$ cat src/rtl/mau_pkg.sv
// mau_pkg: shared encodings, FSM states and the alignment check for mem_access_unit.
//   SZ_*        : req_size encodings (byte, half, word, illegal)
//   state_t     : control FSM states
//   misaligned(): 1 when an access must fault instead of touching memory
package mau_pkg;

    localparam logic [1:0] SZ_BYTE = 2'b00;
    localparam logic [1:0] SZ_HALF = 2'b01;
    localparam logic [1:0] SZ_WORD = 2'b10;
    localparam logic [1:0] SZ_ILL  = 2'b11;

    typedef enum logic [1:0] {
        S_IDLE,
        S_BUSY,
        S_RESP
    } state_t;

    // The illegal size encoding is folded in here so that a single test decides
    // whether an access faults.
    function automatic logic misaligned(input logic [1:0] size, input logic [1:0] addr_lo);
        return (size == SZ_ILL)
            || (size == SZ_HALF && addr_lo[0])
            || (size == SZ_WORD && addr_lo != 2'b00);
    endfunction

endpackage

$ cat src/rtl/mem_access_unit_load_extend.sv
// load_extend: picks the addressed byte/half lane out of a read word and sign- or zero-extends it.
//   rdata       in  32 : word returned by memory
//   size        in  2  : access size (SZ_BYTE / SZ_HALF / SZ_WORD)
//   offset      in  2  : byte offset of the access inside the word
//   is_unsigned in  1  : 1 = zero-extend, 0 = sign-extend
//   result      out 32 : extended load value
module load_extend
    import mau_pkg::*;
(
    input  logic [31:0] rdata,
    input  logic [1:0]  size,
    input  logic [1:0]  offset,
    input  logic        is_unsigned,
    output logic [31:0] result
);

    logic [7:0]  byte_sel;
    logic [15:0] half_sel;
    logic        byte_sign;
    logic        half_sign;

    always_comb begin
        byte_sel  = rdata[{offset, 3'b000} +: 8];
        // Half accesses are 2-byte aligned, so only offset[1] picks the lane.
        half_sel  = offset[1] ? rdata[31:16] : rdata[15:0];
        byte_sign = ~is_unsigned & byte_sel[7];
        half_sign = ~is_unsigned & half_sel[15];
        result    = (size == SZ_BYTE) ? {{24{byte_sign}}, byte_sel} :
                    (size == SZ_HALF) ? {{16{half_sign}}, half_sel} :
                                        rdata;
    end

endmodule

$ cat src/rtl/mem_access_unit.sv
// mem_access_unit: MEM-stage sub-word load/store engine between the EX/MEM register and data memory.
//   clk, rst_n         : clock, asynchronous active-low reset
//   req_valid/ready    : pipeline access handshake (ready only in IDLE)
//   req_we/size/unsigned/addr/wdata : captured access description
//   resp_valid/rdata/fault : one-cycle completion pulse with extended load data or fault
//   mem_req/we/addr/be/wdata : memory request, held until mem_ack
//   mem_ack/rdata      : memory completion, read word valid with the ack
module mem_access_unit
    import mau_pkg::*;
#(
    parameter int ADDR_W = 32
) (
    input  logic              clk,
    input  logic              rst_n,
    input  logic              req_valid,
    output logic              req_ready,
    input  logic              req_we,
    input  logic [1:0]        req_size,
    input  logic              req_unsigned,
    input  logic [ADDR_W-1:0] req_addr,
    input  logic [31:0]       req_wdata,
    output logic              resp_valid,
    output logic [31:0]       resp_rdata,
    output logic              resp_fault,
    output logic              mem_req,
    output logic              mem_we,
    output logic [ADDR_W-1:0] mem_addr,
    output logic [3:0]        mem_be,
    output logic [31:0]       mem_wdata,
    input  logic              mem_ack,
    input  logic [31:0]       mem_rdata
);

    state_t            state;
    state_t            state_next;
    logic              we_q;
    logic              uns_q;
    logic [1:0]        size_q;
    logic [ADDR_W-1:0] addr_q;
    logic [31:0]       wdata_q;
    logic [1:0]        offset;
    logic              accept;
    logic              req_fault;
    logic [31:0]       load_data;
    logic [3:0]        store_be;
    logic [31:0]       store_wdata;

    assign offset    = addr_q[1:0];
    assign accept    = (state == S_IDLE) && req_valid;
    assign req_fault = misaligned(req_size, req_addr[1:0]);

    load_extend u_load_extend (
        .rdata       (mem_rdata),
        .size        (size_q),
        .offset      (offset),
        .is_unsigned (uns_q),
        .result      (load_data)
    );

    // Lane steering for stores; loads always enable the whole word.
    always_comb begin
        store_be    = 4'b1111;
        store_wdata = wdata_q;
        if (we_q) begin
            case (size_q)
                SZ_BYTE: begin
                    store_be    = 4'b0001 << offset;
                    store_wdata = {4{wdata_q[7:0]}};
                end
                SZ_HALF: begin
                    store_be    = 4'b0011 << offset;
                    store_wdata = {2{wdata_q[15:0]}};
                end
                default: begin
                    store_be    = 4'b1111;
                    store_wdata = wdata_q;
                end
            endcase
        end
    end

    always_ff @(posedge clk or negedge rst_n) begin
        if (!rst_n)
            state <= S_IDLE;
        else
            state <= state_next;
    end

    // Memory-side outputs are zero outside BUSY so a reset or an idle unit
    // never presents a stale request.
    always_comb begin
        state_next = state;
        req_ready  = 1'b0;
        resp_valid = 1'b0;
        mem_req    = 1'b0;
        mem_we     = 1'b0;
        mem_addr   = '0;
        mem_be     = 4'b0000;
        mem_wdata  = 32'h0;
        case (state)
            S_IDLE: begin
                req_ready = 1'b1;
                if (req_valid)
                    state_next = req_fault ? S_RESP : S_BUSY;
            end
            S_BUSY: begin
                mem_req   = 1'b1;
                mem_we    = we_q;
                mem_addr  = {addr_q[ADDR_W-1:2], 2'b00};
                mem_be    = store_be;
                mem_wdata = store_wdata;
                if (mem_ack)
                    state_next = S_RESP;
            end
            S_RESP: begin
                resp_valid = 1'b1;
                state_next = S_IDLE;
            end
            default: state_next = S_IDLE;
        endcase
    end

    always_ff @(posedge clk or negedge rst_n) begin
        if (!rst_n) begin
            we_q       <= 1'b0;
            uns_q      <= 1'b0;
            size_q     <= SZ_BYTE;
            addr_q     <= '0;
            wdata_q    <= 32'h0;
            resp_rdata <= 32'h0;
            resp_fault <= 1'b0;
        end else if (accept) begin
            we_q       <= req_we;
            uns_q      <= req_unsigned;
            size_q     <= req_size;
            addr_q     <= req_addr;
            wdata_q    <= req_wdata;
            resp_rdata <= 32'h0;
            resp_fault <= req_fault;
        end else if (state == S_BUSY && mem_ack && !we_q) begin
            resp_rdata <= load_data;
        end else if (state == S_RESP) begin
            resp_rdata <= 32'h0;
            resp_fault <= 1'b0;
        end
    end

endmodule

$ cat config.mk
export PLATFORM = asap7
export DESIGN_NAME = mem_access_unit
export DESIGN_NICKNAME = d
export VERILOG_FILES = /design/src/rtl/mau_pkg.sv /design/src/rtl/mem_access_unit_load_extend.sv /design/src/rtl/mem_access_unit.sv
export SDC_FILE = /design/constraint.sdc
export NUM_CORES = 1
export LEC_CHECK = 0
export BUFFER_PORTS_ARGS = -buffer_cell BUFx2_ASAP7_75t_R
export CORE_AREA = 1 1 13.2 13.4
export CORNER = BC
export CTS_BUF_LIST = BUFx16f_ASAP7_75t_R
export DETAILED_ROUTE_END_ITERATION = 7
export DIE_AREA = 0 0 14.2 14.4
export PLACE_DENSITY = 0.95
export SETUP_SLACK_MARGIN = 20.0
export SLEW_MARGIN = 20
export SYNTH_ARGS = -nofsm -noshare
export SYNTH_HDL_FRONTEND = slang
export SYNTH_SLANG_ARGS = --single-unit
$ cat constraint.sdc
# times in ps, capacitances in fF
create_clock -name clk -period 400 [get_ports clk]
set_input_delay 0 -clock clk [delete_from_list [all_inputs] [get_ports clk]]
set_output_delay 0 -clock clk [all_outputs]
set_load 2 [all_outputs]
==> impl_results.md <==
* First-pass GRT wire length at approximately 3.9 mm
* Clock share of power at between 20% and 30%
* CTS max path bufs at 2
* Sequential share of power at between 30% and 40%
* Clock Root Buffer: BUFx16f
* Per-cell routed wire length at 2.383 microns
* Crit share post-route at between 70% and 80%
* Crit path DAT at approximately 340 ps
* Clock H-tree levels at 3
* Power Density at about 14,000 mW/mm^2
* DRT Wirelength at around 2.9 mm
* Mean post-synth cell area at around 0.14 sq um
* Core area at ~150 sq um
* M4 Use GR at around 6.7%
* Final Hold Viols at 0
* Syn. warnings at 1
* Status: complete, no violations
* Clk slew on worst S/H paths at 13 ps
* Clock skew at approximately 4.5 ps
* Critical path class: reg2reg
* Fraction of registers with async set/reset at 100.0%
* Mapped Area at about 80 sq um
* M3 usage at approximately a third
* Area growth, synth to finish at 49.24%
* Row Count at 45
* Netlist cell types at 28
* Full die area at about 200 sq um
* Worst-Margin Slew at around 180 ps
* Leakage at around 60 nW
* Sum of negative setup slack at 0 ps
* Die width at about 14 microns
* Combinational Power Share at about 44%
* Max-Cap Viols at 0
* Final WS setup at between 90 and 100 ps
* IO Port Bufs at 206
* Largest net degree at the start of global routing at 104
* GRT busiest layer: M2
* Crit-path max FO at 32
* Multi-input combinational cell area at around 38 sq um
* Gr usage total at between 10% and 20%
* Switching power total at between 0.0006 and 0.0007 W
* M4 wire length at around 520 microns
* Maximum achievable frequency at around 3300 MHz
* CP startpoint: state[0]
* Rel. slew slack at between 40% and 50%
* Internal at approximately 0.0010 W
* Seq/Total Area, Yosys at 47.38%
* Initial Utilization at between 50% and 60%
* GP Congestion at 0.5905
* Fin crit period at approximately 310 ps
* Max-slew violation count at 0
* # fillers at between 500 and 600
* Hold buffer count at CTS at 192
* WP data required at between 400 and 500 ps
* Overflow after GRT at 0
* Share of cells above drive strength 1 at a little under 50%
* Max rail drop VDD at approximately 5000 uV
* CTS buffer count at 9
* Unrepaired setup endpoints after global routing: false
* Register Area at about 39 sq um
* M3 WL at about 1.4 mm
* M2 wire length at between 700 and 800 microns
* Post-CTS Resized at 0
* Final Setup Violations at 0
* Hold Crit Class: in2reg
* DRT antenna net count at 0
* Mapped Cells at approximately 580
* Core Util, Final at approximately 83%
* Pwr Total at around 0.0017 W
* Vias/cell at just over 7
* CTS tree: done
* Sink Count at 103
* Num ports at ~210
* Drt initial violations at approximately 240
* Ant. Diodes at 0
* Worst setup EP type: register
* DRC Markers at 0
* DP HPWL at 1.501 mm
* Most frequent cells in the layout: BUFx2, DFFASRHQNx1, TIEHIx1
* Sw Ratio at roughly two fifths
* # Post-CTS Setup Buffers at 0
* Pre-CTS WS at ~120 ps
* Die Y at 14.40 microns
* Nets at 1,207
* Later-pin clock latency in the skew report at ~40 ps
* Most common cell after layout, fill and taps aside: BUFx2
* Seq cells post-synth at 103
* Worst r2r src: state[0]
* Vias in the first global route at 7,434
* Vias at ~8,500
* M2 usage at between 30% and 40%
* DRT Pass-1 Iters at 4
* Hold Startpoint: mem_rdata[31]
* Crit start category: register
* Ys flop type: DFFASRHQNx1
-- cell usage after synthesis, drive strengths merged (2+ instances only) --
cell type	n	area (sq um)
DFFASRHQN	103	39.05
NOR2	95	8.311
AO21	80	7.013
INV	55	2.449
BUF	43	3.412
AND2	34	2.974
AO221	32	4.666
NAND2	27	2.479
OAI21	24	2.799
AND3	23	2.012
OA211	17	1.983
AO22	8	1.050
AO32	8	0.9331
OA21	8	0.8165
AOI21	7	0.8165
OR2	7	0.6124
OR3	2	0.1750
-- worst paths after layout --
check	endpoint	slack [ps]	cells after the start
worst max-delay path	resp_rdata[3]	94	7
worst min-delay path	resp_rdata[31]	0.3	4
worst max register to register	resp_rdata[3]	94	7
worst min register to register	resp_rdata[1]	49	2
max in group asynchronous	addr_q[31]	339	4
min in group asynchronous	resp_rdata[14]	5	4
-- critical path: stages, from the launching register on --
cell         delay (ps)
DFFASRHQNx1          52
INVx2                26
NAND2x2              11
INVx2                21
AND3x1               61
NOR3x2               58
AO32x1               40
BUFx2                15
-- registers in the layout, indices dropped and copies added, names as in the netlist --
signal and flops:
addr_q 32, resp_rdata 32, wdata_q 32, size_q 2, state 2, resp_fault 1, uns_q 1, we_q 1
-- metrics by stage --
stage	instances	cell area (sq um)	hold slack [ps]
finish	1198	123.0	0.3378
global route	1198	123.0	-1.031
CTS	1148	119.3	-19.11
detailed placement	940	101.9	10.54
global placement	940	101.9	11.09
floorplan	682	86.91	-16.90
-- power by group through the flow --
stage | clock network (W) | logic [W] | registers [W]
after global routing | 0.000392 | 0.000762 | 0.000572
after detailed placement | 0 | 0.000593 | 0.000564
after CTS | 0.000378 | 0.000691 | 0.000559
after global placement | 0 | 0.000585 | 0.000562
after floorplan | 0 | 0.000492 | 0.000536
final | 0.000385 | 0.000739 | 0.000570
-- layer usage --
layer / part of all wire, % / vias up
M6: 0 / 0
M5: 5.1 / 0
M1: - / 2903
M3: 50 / 1115
M2: 26 / 4347
M7: 0 / -
M4: 18 / 168
-- cells by family (layout without fill, tap and decap cells) --
family                 Yosys count  in the layout  synth area share, %
other                            2            105               0.1062
buffers and inverters           98            524                7.113
and+or+nand+nor                190            190                20.58
AOI/OAI and AO/OA              186            186                24.82
DFF                            103            103                47.38
-- area by class of cell --
class | count | area share, %
tap | 90 | 2.134
timing repair buffer | 453 | 27.05
multi-input combinational | 376 | 30.52
clock buffer | 9 | 2.347
inverter | 55 | 1.992
sequential | 103 | 31.75
tie | 105 | 3.734
clock inverter | 7 | 0.4742
Power figures use the tool's default switching activity.
